File: config.mk
export PLATFORM = asap7
export DESIGN_NAME = mnacidpro_sequencer
export DESIGN_NICKNAME = d
export VERILOG_FILES = /design/src/rtl/mnacidpro_sequencer.sv
export SDC_FILE = /design/constraint.sdc
export NUM_CORES = 1
export LEC_CHECK = 0
export BUFFER_PORTS_ARGS = -buffer_cell BUFx4_ASAP7_75t_R
export CORE_AREA = 0.5 0.5 10 10.2
export CORNER = TC
export CTS_BUF_LIST = BUFx8_ASAP7_75t_R
export DETAILED_ROUTE_END_ITERATION = 7
export DIE_AREA = 0 0 10.5 10.7
export GPL_TIMING_DRIVEN = 1
export REMOVE_ABC_BUFFERS = 1
export SYNTH_ARGS = -nofsm -noshare
export SYNTH_HDL_FRONTEND = slang
export SYNTH_SLANG_ARGS = --single-unit
File: constraint.sdc
# times in ps, capacitances in fF
create_clock -name clk -period 410 [get_ports clk]
set_input_delay 61.5 -clock clk [delete_from_list [all_inputs] [get_ports clk]]
set_output_delay 61.5 -clock clk [all_outputs]
set_load 5 [all_outputs]
File: src/rtl/mnacidpro_sequencer.sv
// Purpose : Valve/pump sequencer for the nucleic-acid prep chip:
//           IDLE -> LOAD -> LYSE -> WASH (-> WASH again) -> ELUTE -> COLLECT -> DONE.
// Latency : all outputs registered; start sampled at edge k gives SETTLE/busy from cycle k+1.
// Backpressure: none; abort in any busy state returns to IDLE on the next edge.
// Ports   : clk, rst_n (async active-low), start, abort  -> inputs
//           valve[10:0], pump[2:0] (1 = closed), busy, done, aborted -> outputs
// Option  : define MNACIDPRO_SEQ_WASH2_EN to run a second WASH pass before ELUTE.
//           Zero-valued count parameters are treated as 1.
module mnacidpro_sequencer #(
  parameter int PHASE_CYC       = 4,
  parameter int SETTLE_CYC      = 2,
  parameter int LOAD_STROKES    = 8,
  parameter int LYSE_STROKES    = 4,
  parameter int WASH_STROKES    = 6,
  parameter int ELUTE_STROKES   = 3,
  parameter int COLLECT_STROKES = 2
) (
  input  logic        clk,
  input  logic        rst_n,
  input  logic        start,
  input  logic        abort,
  output logic [10:0] valve,
  output logic [2:0]  pump,
  output logic        busy,
  output logic        done,
  output logic        aborted
);

  localparam int PHASE_N   = (PHASE_CYC       < 1) ? 1 : PHASE_CYC;
  localparam int SETTLE_N  = (SETTLE_CYC      < 1) ? 1 : SETTLE_CYC;
  localparam int LOAD_N    = (LOAD_STROKES    < 1) ? 1 : LOAD_STROKES;
  localparam int LYSE_N    = (LYSE_STROKES    < 1) ? 1 : LYSE_STROKES;
  localparam int WASH_N    = (WASH_STROKES    < 1) ? 1 : WASH_STROKES;
  localparam int ELUTE_N   = (ELUTE_STROKES   < 1) ? 1 : ELUTE_STROKES;
  localparam int COLLECT_N = (COLLECT_STROKES < 1) ? 1 : COLLECT_STROKES;
  localparam int MAX_A     = (LOAD_N  > LYSE_N)    ? LOAD_N  : LYSE_N;
  localparam int MAX_B     = (WASH_N  > ELUTE_N)   ? WASH_N  : ELUTE_N;
  localparam int MAX_C     = (MAX_A   > MAX_B)     ? MAX_A   : MAX_B;
  localparam int MAX_N     = (MAX_C   > COLLECT_N) ? MAX_C   : COLLECT_N;

  // Counters only ever reach N-1; the +1 keeps a width of at least one bit.
  localparam int PW  = $clog2(PHASE_N + 1);
  localparam int SW  = $clog2(SETTLE_N + 1);
  localparam int STW = $clog2(MAX_N + 1);

  localparam logic [10:0] ALL_CLOSED = 11'h7FF;
  localparam logic [2:0]  PUMP_STOP  = 3'b111;
  localparam logic [2:0]  PUMP_PH0   = 3'b011;

  typedef enum logic [3:0] {
    S_IDLE, S_SETTLE, S_LOAD, S_LYSE, S_WASH, S_ELUTE, S_COLLECT, S_DONE
  } state_t;

  state_t           state;
  state_t           nxt_stage;   // stage entered when the current SETTLE ends
  logic [PW-1:0]    phase_cnt;
  logic [1:0]       phase_idx;
  logic [STW-1:0]   stroke_cnt;
  logic [SW-1:0]    settle_cnt;
`ifdef MNACIDPRO_SEQ_WASH2_EN
  logic             wash_second; // set while the second WASH pass is pending/running
`endif

  // Bits that are opened (driven 0) in each pumping stage.
  function automatic logic [10:0] open_mask(input state_t s);
    case (s)
      S_LOAD:    open_mask = 11'b000_1110_0000;  // horiz, waste, bead
      S_LYSE:    open_mask = 11'b001_0001_0001;  // lysis, vertical, loop_exit
      S_WASH:    open_mask = 11'b010_0100_0010;  // wash, waste, bead_trap
      S_ELUTE:   open_mask = 11'b010_0000_1100;  // elute, dead_end, bead_trap
      S_COLLECT: open_mask = 11'b101_0000_0000;  // loop_exit, collect
      default:   open_mask = 11'b000_0000_0000;
    endcase
  endfunction

  function automatic logic [2:0] pump_code(input logic [1:0] idx);
    case (idx)
      2'd0:    pump_code = 3'b011;
      2'd1:    pump_code = 3'b101;
      default: pump_code = 3'b110;
    endcase
  endfunction

  function automatic logic [STW-1:0] last_stroke(input state_t s);
    case (s)
      S_LOAD:  last_stroke = STW'(LOAD_N - 1);
      S_LYSE:  last_stroke = STW'(LYSE_N - 1);
      S_WASH:  last_stroke = STW'(WASH_N - 1);
      S_ELUTE: last_stroke = STW'(ELUTE_N - 1);
      default: last_stroke = STW'(COLLECT_N - 1);
    endcase
  endfunction

  function automatic state_t successor(input state_t s);
    case (s)
      S_LOAD:  successor = S_LYSE;
      S_LYSE:  successor = S_WASH;
      S_WASH:  successor = S_ELUTE;
      S_ELUTE: successor = S_COLLECT;
      default: successor = S_DONE;
    endcase
  endfunction

  always_ff @(posedge clk or negedge rst_n) begin
    if (!rst_n) begin
      state      <= S_IDLE;
      nxt_stage  <= S_LOAD;
      phase_cnt  <= '0;
      phase_idx  <= '0;
      stroke_cnt <= '0;
      settle_cnt <= '0;
      valve      <= ALL_CLOSED;
      pump       <= PUMP_STOP;
      busy       <= 1'b0;
      done       <= 1'b0;
      aborted    <= 1'b0;
`ifdef MNACIDPRO_SEQ_WASH2_EN
      wash_second <= 1'b0;
`endif
    end else begin
      done    <= 1'b0;
      aborted <= 1'b0;
      case (state)
        S_IDLE: begin
          if (start) begin
            state      <= S_SETTLE;
            nxt_stage  <= S_LOAD;
            settle_cnt <= '0;
            busy       <= 1'b1;
          end
        end
        S_DONE: state <= S_IDLE;
        default: begin
          if (abort) begin
            // Abort wins over both stage completion and settle expiry.
            state      <= S_IDLE;
            phase_cnt  <= '0;
            phase_idx  <= '0;
            stroke_cnt <= '0;
            settle_cnt <= '0;
            valve      <= ALL_CLOSED;
            pump       <= PUMP_STOP;
            busy       <= 1'b0;
            aborted    <= 1'b1;
`ifdef MNACIDPRO_SEQ_WASH2_EN
            wash_second <= 1'b0;
`endif
          end else if (state == S_SETTLE) begin
            if (settle_cnt == SW'(SETTLE_N - 1)) begin
              state      <= nxt_stage;
              settle_cnt <= '0;
              phase_cnt  <= '0;
              phase_idx  <= '0;
              stroke_cnt <= '0;
              valve      <= ~open_mask(nxt_stage);
              pump       <= PUMP_PH0;
            end else begin
              settle_cnt <= settle_cnt + 1'b1;
            end
          end else if (phase_cnt != PW'(PHASE_N - 1)) begin
            phase_cnt <= phase_cnt + 1'b1;
          end else begin
            phase_cnt <= '0;
            if (phase_idx != 2'd2) begin
              phase_idx <= phase_idx + 1'b1;
              pump      <= pump_code(phase_idx + 2'd1);
            end else if (stroke_cnt != last_stroke(state)) begin
              phase_idx  <= '0;
              stroke_cnt <= stroke_cnt + 1'b1;
              pump       <= PUMP_PH0;
            end else begin
              // Last phase of last stroke: leave the stage.
              phase_idx  <= '0;
              stroke_cnt <= '0;
              valve      <= ALL_CLOSED;
              pump       <= PUMP_STOP;
              if (state == S_COLLECT) begin
                state <= S_DONE;
                busy  <= 1'b0;
                done  <= 1'b1;
              end else begin
                state      <= S_SETTLE;
                settle_cnt <= '0;
`ifdef MNACIDPRO_SEQ_WASH2_EN
                if (state == S_WASH && !wash_second) begin
                  wash_second <= 1'b1;
                  nxt_stage   <= S_WASH;
                end else begin
                  wash_second <= 1'b0;
                  nxt_stage   <= successor(state);
                end
`else
                nxt_stage <= successor(state);
`endif
              end
            end
          end
        end
      endcase
    end
  end

endmodule

==> results by group, run 1 <==
Outcome
  – Status: finished, final reports clean

CTS
  – Clock root cell: BUFx8
  – H-tree depth: 2
  – Longest Clk Path Bufs: 2
  – Post-cts sizing count: 0
  – Setup bufs post-CTS: 0
  – Clk slew on worst S/H paths: 14 ps
  – Post-CTS Hold Fix Bufs: 0
  – Worst-skew pair later-pin latency: ~47 ps
  – TritonCTS Buffers: 5
  – CTS sink cnt: 31
  – CTS tree: done

Power
  – Pleak: 27.2 nW
  – Power per cell area: 15900 nW/um^2
  – Worst vdd ir: 3.00 mV
  – Total power: approximately 0.57 mW

Die
  – Initial Utilization: 34.4%
  – Core ar.: 89.3 um^2
  – Row count: 35
  – Io pins: 21
  – Die area: 112 um^2
  – Die extent in x: 10.5 um
  – Die H: about 11 um

Setup path
  – Critical path capture point type: flop
  – CP required: roughly 440 ps
  – Worst Setup Path Type: reg -> reg
  – Reg2reg start: state[2]$_DFFE_PN0P_
  – Crit-path max FO: 12
  – Critical path origin: state[2]$_DFFE_PN0P_
  – Crit path launch type: flop
  – CP arrival: 394 ps

Timing
  – Setup TNS: 0 ps
  – Fin. max-slew vios: 0
  – FMAX: 2.74 GHz
  – Final Hold Fails: 0
  – Minimum clock period after layout: 366 ps
  – Setup violators final: 0
  – Final Skew: 2.58 ps
  – Worst-Margin Slew: between 100 and 150 ps
  – RSZ-0062 raised after global routing: false
  – Tcrit/Tclk final: 89.2%
  – Slew margin rel.: 68.2%

Synthesis
  – Post-synth top area share: 38.3%
  – Post-synthesis sequential area ratio: a little under two fifths
  – YS warnings: 1
  – Mapped Cells: 220
  – Synth top area cells: DFFASRHQNx1 38%, AO31x2 5.3%, OA21x2 4.7%, AOI21x1 4.6%, INVx1 4.1%
  – Average cell area after synthesis: 0.139 um^2
  – Synth cell types: 36
  – Synthesized area: ~31 um^2
  – Post-synth top area cell: DFFASRHQNx1
  – Number of synthesized register bits: 31

Layout
  – Share of layout cells above drive strength 1: roughly 33%
  – Final Cell Area: 36.0 um^2
  – ANT cells: 0
  – Post-layout net count: 269
  – Most frequent cells in the layout: 31 x DFFASRHQNx1, 31 x TIEHIx1, 29 x INVx1, 20 x BUFx4, 14 x OA21x2
  – Area Overhead vs Synth: 17.2%

Route
  – M4 WL: around 42 um
  – Post-Route WL: around 540 um
  – Vias per std cell: 6.31
  – M3 Wirelength: 278 um
  – Highest metal layer with signal wires: M5
  – Drt first-iter violations: 33
  – Routed len/inst: 1.61 um
  – Initial DRT Pass Iterations: 3
  – Wl on M2: about 210 um
  – Total number of vias: between 2000 and 2500
  – Routed Antenna Nets: 0
  – DRC: 0

GRT
  – Pin count of the biggest net entering global routing: 32
  – First-pass GRT wire length: between 800 and 900 um
  – GRT Util Overall: 6.21%
  – Number of global-route vias before repair: 1959
  – Grt ovf: 0

Placement
  – Placed cell areas: between 30 and 40 um^2
  – Port bufs: 20
  – Final RePlAce weighted congestion: 0.537
  – Hpwl dp: roughly 400 um

Flow run
  – Max_cap viols: 0

Hold path
  – Hold Crit Class: in -> async
==> final cells by class <==
cell class | instances | area, um^2
Fill cell | 477 | 53.3
Multi-Input combinational cell | 139 | 15.7
Sequential cell | 31 | 11.8
Timing Repair Buffer | 25 | 2.48
Tap cell | 70 | 2.04
Inverter | 32 | 1.44
Tie cell | 31 | 1.36
Clock buffer | 6 | 1.05
Clock inverter | 2 | 0.131
==> kinds of logic after synthesis <==
family | Yosys count | share of synthesized area, %
AOI/OAI and AO/OA | 67 | 27.2
and+or+nand+nor | 67 | 21.4
buffers and inverters | 49 | 10.4
DFF | 31 | 38.3
xor gates and xnor gates | 5 | 2.61
other | 1 | 0.143
==> flip-flops by register name, summed over array words and instances, names as in the netlist <==
signal      flops
state           3
busy            1
nxt_stage       3
pump            3
aborted         1
valve           8
phase_cnt       3
stroke_cnt      4
done            1
phase_idx       2
settle_cnt      2
==> worst max-delay path: stages, from the launching register on <==
cell	delay, ps
DFFASRHQNx1	91
BUFx3	47
NAND2x2	29
OAI21x1	25
AO31x2	47
NAND3x1	64
OA21x2	40
==> power by group <==
part           internal [mW]  switching (mW)  leakage, nW
Clock                 0.0511          0.0336         1.56
Combinational          0.143           0.188         20.1
Sequential             0.120          0.0365         5.46
Total                  0.314           0.258         27.2
==> worst paths after layout <==
path	slack, ps	cells past startpoint	end
worst max-delay path	44	6	valve[10]$_DFFE_PN1P_
worst min-delay path	27	1	nxt_stage[2]$_DFFE_PN0P_
worst max register to register	44	6	valve[10]$_DFFE_PN1P_
worst min register to register	58	1	valve[8]$_DFFE_PN1P_
max in group asynchronous	328	1	pump[0]$_DFFE_PN1P_
min in group clk	49	2	aborted$_DFF_PN0_
==> routing by layer <==
metal,track usage (%),vias up
M1,-,812
M5,1.56,0
M7,0,-
M6,0,0
M3,13.1,98
M4,1.52,16
M2,13.9,1193
==> Yosys cell counts (all sizes together) <==
cell type	n
OR4	4
OA211	6
OA21	14
AND2	8
AO33	1
OAI21	6
AOI211	2
AND5	1
NOR2	10
XOR2	2
OR2	4
AOI22	2
INV	32
OR3	9
XNOR2	3
AO21	15
AOI21	12
AND4	8
AND3	12
DFFASRHQN	31
NAND2	7
AO32	1
NOR3	1
NAND3	2
AO211	1
OR5	1
AO31	7
TIEHI	1
BUF	17
==> per-stage QoR <==
step,hold WS (ps),cells,worst slack (ps),utilization (%)
finish,27.4,336,44.5,40.3
global route,32.1,336,29.5,40.3
CTS,29.0,336,43.0,40.3
floorplan,34.8,233,17.1,-
detailed placement,59.2,328,43.8,38.9
global placement,58.2,328,46.3,38.9
(Power assumes the default switching activity.)
==> run 2, diff against run 1 <==
ABC_AREA = 1   (was default)
GPL_TIMING_DRIVEN = default   (was 1)
==> results by group, run 2 <==
Timing
  – FMAX: 2.85 GHz
  – Fin. max-slew vios: 0
  – Setup violators final: 0
  – Slew margin rel.: 72.2%
  – RSZ-0062 raised after global routing: false
  – Final Hold Fails: 0
  – Final Skew: ~2.2 ps
  – Tcrit/Tclk final: 85.6%
  – Worst-Margin Slew: 88.8 ps
  – Final worst slack: 59.1 ps
  – Setup TNS: 0 ps
  – Minimum clock period after layout: 351 ps
  – WHS: ~28 ps

Route
  – DRC: 0
  – Total number of vias: between 2000 and 2500
  – Vias per std cell: 5.66
  – Routed Antenna Nets: 0
  – Wl on M2: 238 um
  – Initial DRT Pass Iterations: 2
  – Routed len/inst: between 1.5 and 2 um
  – M3 Wirelength: approximately 280 um
  – Post-Route WL: 553 um
  – Drt first-iter violations: 36
  – Highest metal layer with signal wires: M5
  – M4 WL: 29 um

Layout
  – Register area: around 12 um^2
  – Finished Layout Cells: 364
  – Most common cell after layout, fill and taps aside: INVx1
  – Post-layout net count: slightly below 300
  – Biggest register: valve
  – Fin util: 41.2%
  – Final Cell Area: 36.8 um^2
  – Most frequent cells in the layout: 45 x INVx1, 31 x DFFASRHQNx1, 31 x TIEHIx1, 24 x NAND2x1, 23 x NOR2x1
  – Largest registers: valve x8, stroke_cnt x4
  – Share of layout cells above drive strength 1: between 20 and 25%
  – Max reg flops: 8
  – Area Overhead vs Synth: 19.8%
  – ANT cells: 0
  – Fillers: between 400 and 500
  – Area of the multi-input gates: 16.0 um^2

Setup path
  – CP required: about 440 ps
  – Crit path launch type: flop
  – CP arrival: between 300 and 400 ps
  – Worst R2R End: stroke_cnt[3]$_DFFE_PN0P_
  – Worst reg-to-reg path cell count: 10
  – Crit path capture: stroke_cnt[3]$_DFFE_PN0P_
  – Critical path origin: state[0]$_DFFE_PN0P_
  – Reg2reg start: state[0]$_DFFE_PN0P_
  – Worst Setup Path Type: reg -> reg
  – Critical path capture point type: flop
  – R2R setup slack: roughly 60 ps
  – Crit-path max FO: 8

Synthesis
  – Mapped Cells: 240
  – Post-synth ARST share: 100%
  – Adder-cell area share of the yosys netlist: 0%
  – Synth cell types: 30
  – Most common cell in the netlist: INVx1
  – Post-synthesis compound-gate area fraction: 18.5%
  – Post-synthesis sequential area ratio: 38.2%
  – YS warnings: 1
  – Post-synth top area share: between 30% and 40%
  – Number of synthesized register bits: 31
  – XOR/XNOR share of the synthesized area: 2.18%
  – Ys flop type: DFFASRHQNx1
  – Largest family of logic cells by synthesized area: simple AND/OR/NAND/NOR gates
  – Average cell area after synthesis: roughly 0.13 um^2
  – Simple-gate share of the synthesized area: 31.3%
  – Synthesized area: 30.7 um^2
  – Synth top area cells: DFFASRHQNx1 38%, NAND2x1 6.8%, NOR2x1 6.5%, OAI21x1 6.5%, INVx1 6.4%
  – Post-synth top cells: 45 x INVx1, 31 x DFFASRHQNx1, 24 x NAND2x1, 23 x NOR2x1
  – Post-synth top area cell: DFFASRHQNx1

Placement
  – Placed cell areas: 35.6 um^2
  – Final RePlAce weighted congestion: 0.506
  – Hpwl dp: 443 um
  – Port bufs: 20
  – Pre-CTS setup slack: 61.3 ps
  – DP Cell Count: 356

CTS
  – Clock root cell: BUFx8
  – Worst-skew pair later-pin latency: 47 ps
  – Longest Clk Path Bufs: 2
  – Post-cts sizing count: 0
  – H-tree depth: 2
  – Clk slew on worst S/H paths: 15 ps
  – Setup bufs post-CTS: 0
  – TritonCTS Buffers: 5
  – Post-CTS Hold Fix Bufs: 0
  – CTS sink cnt: 31
  – CTS tree: done

Die
  – Core ar.: 89.3 um^2
  – Io pins: 21
  – Initial Utilization: 34.4%
  – Die area: 112 um^2
  – Die extent in x: between 10 and 15 um
  – Row count: 35
  – Die H: about 11 um

Hold path
  – Hold Crit Class: in -> async

Power
  – Combinational Power Share: 65.6%
  – Pleak: 24.5 nW
  – Switching power: 0.374 mW
  – Power per cell area: 20600 nW/um^2
  – Sequential share of power: 23.1%
  – Internal: 0.385 mW
  – Clk pwr share: a little under an eighth
  – Worst vdd ir: 4.97 mV
  – Total power: ~0.76 mW
  – Sw frac: 49.3%

GRT
  – Number of global-route vias before repair: between 1500 and 2000
  – First-pass GRT wire length: 925 um
  – Pin count of the biggest net entering global routing: 32
  – GRT Util Overall: 6.63%
  – Grt ovf: 0

Flow run
  – Max_cap viols: 0

Outcome
  – Status: finished, final reports clean
-- run 2: critical path: stages (launching register included) --
cell,delay [ps]
DFFASRHQNx1,75
BUFx3,39
NAND2x2,20
NOR2x2,23
NOR2x2,23
OAI21x1,30
NOR2x2,29
NAND2x1,20
OR2x2,30
XOR2x1,29
NOR2x2,11
-- run 2: cell families (layout without fill, tap and decap cells) --
| family | Yosys count | after routing |
|---|---|---|
| AND/OR/NAND/NOR | 94 | 94 |
| buffers and inverters | 57 | 81 |
| AO/OA/AOI/OAI | 53 | 53 |
| flip-flops | 31 | 31 |
| XOR/XNOR | 4 | 4 |
| other | 1 | 31 |
-- run 2: how the worst min path moves through the flow --
stage | end | slack [ps]
6_report | stroke_cnt[2]$_DFFE_PN0P_ | 28
3_3_place_gp | valve[1]$_DFFE_PN1P_ | 57
3_5_place_dp | valve[1]$_DFFE_PN1P_ | 57
4_1_cts | stroke_cnt[3]$_DFFE_PN0P_ | 30
5_1_grt | stroke_cnt[3]$_DFFE_PN0P_ | 29
2_1_floorplan | nxt_stage[1]$_DFFE_PN1P_ | 35
-- run 2: layout make-up --
cell class / count / share of cell area, %
clock inverters: 2 / 0.356
flip-flops and latches: 31 / 31.9
well taps: 70 / 5.54
multi-input cells: 151 / 43.3
inverters: 51 / 6.33
tie cells: 31 / 3.68
clock buffers: 6 / 2.85
repair buffers: 22 / 6.02
-- run 2: power by group through the flow --
stage | sequential [mW] | clock, mW | combinational [mW]
after floorplan | 0.184 | 0 | 0.407
after global placement | 0.177 | 0 | 0.498
after detailed placement | 0.178 | 0 | 0.501
after CTS | 0.176 | 0.0875 | 0.502
after global routing | 0.178 | 0.0907 | 0.525
final | 0.175 | 0.0858 | 0.498
-- run 2: routing by layer --
layer,vias to the layer above,track usage [%]
M7,-,0
M6,0,0
M5,0,1.98
M4,12,1.66
M3,73,12.9
M2,1158,15.9
M1,818,-
==> run 3, diff against run 2 <==
CTS_BUF_LIST = BUFx8_ASAP7_75t_R BUFx16f_ASAP7_75t_R   (was BUFx8_ASAP7_75t_R)
RECOVER_POWER = 50   (was default)
SLEW_MARGIN = 20   (was default)
==> results by group, run 3 (synthesis gave the netlist of run 2 again) <==
Outcome
  – Status: finished, final reports clean

Layout
  – Post-layout net count: roughly 300
  – Max reg flops: 8
  – Area Overhead vs Synth: 19.7%
  – Biggest register: valve
  – Share of layout cells above drive strength 1: 22.4%
  – Fillers: around 470
  – ANT cells: 0
  – Largest registers: valve x8, stroke_cnt x4
  – Most common cell after layout, fill and taps aside: INVx1
  – Most frequent cells in the layout: 45 x INVx1, 31 x DFFASRHQNx1, 31 x TIEHIx1, 24 x NAND2x1, 23 x NOR2x1

GRT
  – GRT M3 Usage: between 10% and 20%
  – GRT M4 Usage: between 1.5 and 2%
  – GRT Util Overall: 6.63%
  – Number of global-route vias before repair: 1910
  – Grt M2 use: 15.9%
  – Grt ovf: 0
  – First-pass GRT wire length: about 930 um
  – Pin count of the biggest net entering global routing: 32
  – Grt peak-use layer: M2

Timing
  – Final Skew: 2.20 ps
  – Slew margin rel.: between 40 and 50%
  – Worst-Margin Slew: 162 ps
  – Minimum clock period after layout: around 350 ps
  – Tcrit/Tclk final: 85.5%
  – Setup violators final: 0
  – Final worst slack: 59.4 ps
  – Final Hold Fails: 0
  – RSZ-0062 raised after global routing: false
  – Setup TNS: 0 ps
  – Fin. max-slew vios: 0
  – FMAX: 2.85 GHz

Setup path
  – Critical path buffer and inverter count: 1
  – CP arrival: 380 ps
  – Crit path launch type: flop
  – Slowest stage delay, CP: 75 ps
  – Worst path most repeated cell: NOR2x2
  – Critical-path cell list: BUFx3 > NAND2x2 > NOR2x2 > NOR2x2 > OAI21x1 > NOR2x2 > NAND2x1 > OR2x2 > XOR2x1 > NOR2x2
  – Crit-path slowest cell: DFFASRHQNx1
  – Worst Setup Path Type: reg -> reg
  – Crit-path max FO: 8
  – CP required: 440 ps
  – Largest delay share family, worst path: simple AND/OR/NAND/NOR gates
  – Critical path capture point type: flop

Route
  – M3 Wirelength: around 280 um
  – Vias per std cell: 5.65
  – DRC: 0
  – M4 WL: around 28 um
  – Wl on M2: approximately 240 um
  – Total number of vias: around 2100
  – Initial DRT Pass Iterations: 2
  – Routed Antenna Nets: 0
  – Routed len/inst: around 1.5 um
  – Drt first-iter violations: 31
  – Post-Route WL: 554 um

CTS
  – Longest Clk Path Bufs: 2
  – Clk slew on worst S/H paths: about 15 ps
  – Post-CTS Hold Fix Bufs: 0
  – CTS sink cnt: 31
  – Setup bufs post-CTS: 0
  – TritonCTS Buffers: 5
  – Worst-skew pair later-pin latency: 47 ps
  – CTS tree: done
  – Post-cts sizing count: 0
  – Clock root cell: BUFx8
  – H-tree depth: 2

Flow run
  – Max_cap viols: 0

Power
  – Worst vdd ir: 4.97 mV
  – Pleak: 24.4 nW
  – Power per cell area: 20600 nW/um^2

Die
  – Io pins: 21
  – Die extent in x: around 11 um
  – Core ar.: 89.3 um^2
  – Row count: 35
  – Initial Utilization: 34.4%
  – Die area: 112 um^2
  – Die H: 10.7 um

Placement
  – Final RePlAce weighted congestion: 0.506
  – Pre-CTS setup slack: 61.3 ps
  – Hpwl dp: around 440 um
  – Port bufs: 20

Hold path
  – Hold Crit Class: in -> async
==> run 3: layout make-up <==
cell class	count	area [um^2]	share of cell area (%)
clock buffer	6	1.05	2.85
clock inverter	2	0.131	0.357
inverter	51	2.33	6.34
multi-input combinational	151	16.0	43.3
sequential	31	11.8	31.9
tap	70	2.04	5.55
tie	31	1.36	3.68
timing repair buffer	22	2.19	5.94
==> run 3: metrics by stage <==
step / utilization [%] / area [um^2] / total power, mW / hold slack, ps / instances
after floorplan: - / 31.4 / 0.591 / 34.8 / 264
after detailed placement: 39.9 / 35.6 / 0.679 / 57.0 / 356
after CTS: 41.2 / 36.8 / 0.766 / 29.8 / 364
after global placement: 39.9 / 35.6 / 0.675 / 57.4 / 356
after global routing: 41.2 / 36.8 / 0.794 / 42.2 / 364
final: 41.2 / 36.8 / 0.759 / 40.2 / 364
==> run 3: path summary, 6_finish.rpt <==
check	to	startpoint	slack, ps	cells past startpoint
worst max register to register	stroke_cnt[3]$_DFFE_PN0P_	state[0]$_DFFE_PN0P_	59	10
worst max-delay path	stroke_cnt[3]$_DFFE_PN0P_	state[0]$_DFFE_PN0P_	59	10
worst min-delay path	stroke_cnt[2]$_DFFE_PN0P_	rst_n	40	1
max in group asynchronous	pump[1]$_DFFE_PN1P_	rst_n	293	1
worst min register to register	valve[1]$_DFFE_PN1P_	valve[1]$_DFFE_PN1P_	56	1
min in group clk	busy$_DFFE_PN0P_	start	44	3
==> run 3: per-layer routing <==
layer,vias to the layer above,share of wire (%)
M7,-,0
M6,0,0
M5,0,2.0
M4,12,5.1
M3,71,50
M2,1157,43
M1,818,-
==> run 3: power by group <==
part	switching [mW]	internal (mW)	leakage, nW	total [mW]
clock	0.0348	0.0511	1.56	0.0859
sequential	0.0327	0.143	5.32	0.175
combinational	0.307	0.191	17.5	0.498
total	0.374	0.385	24.4	0.759
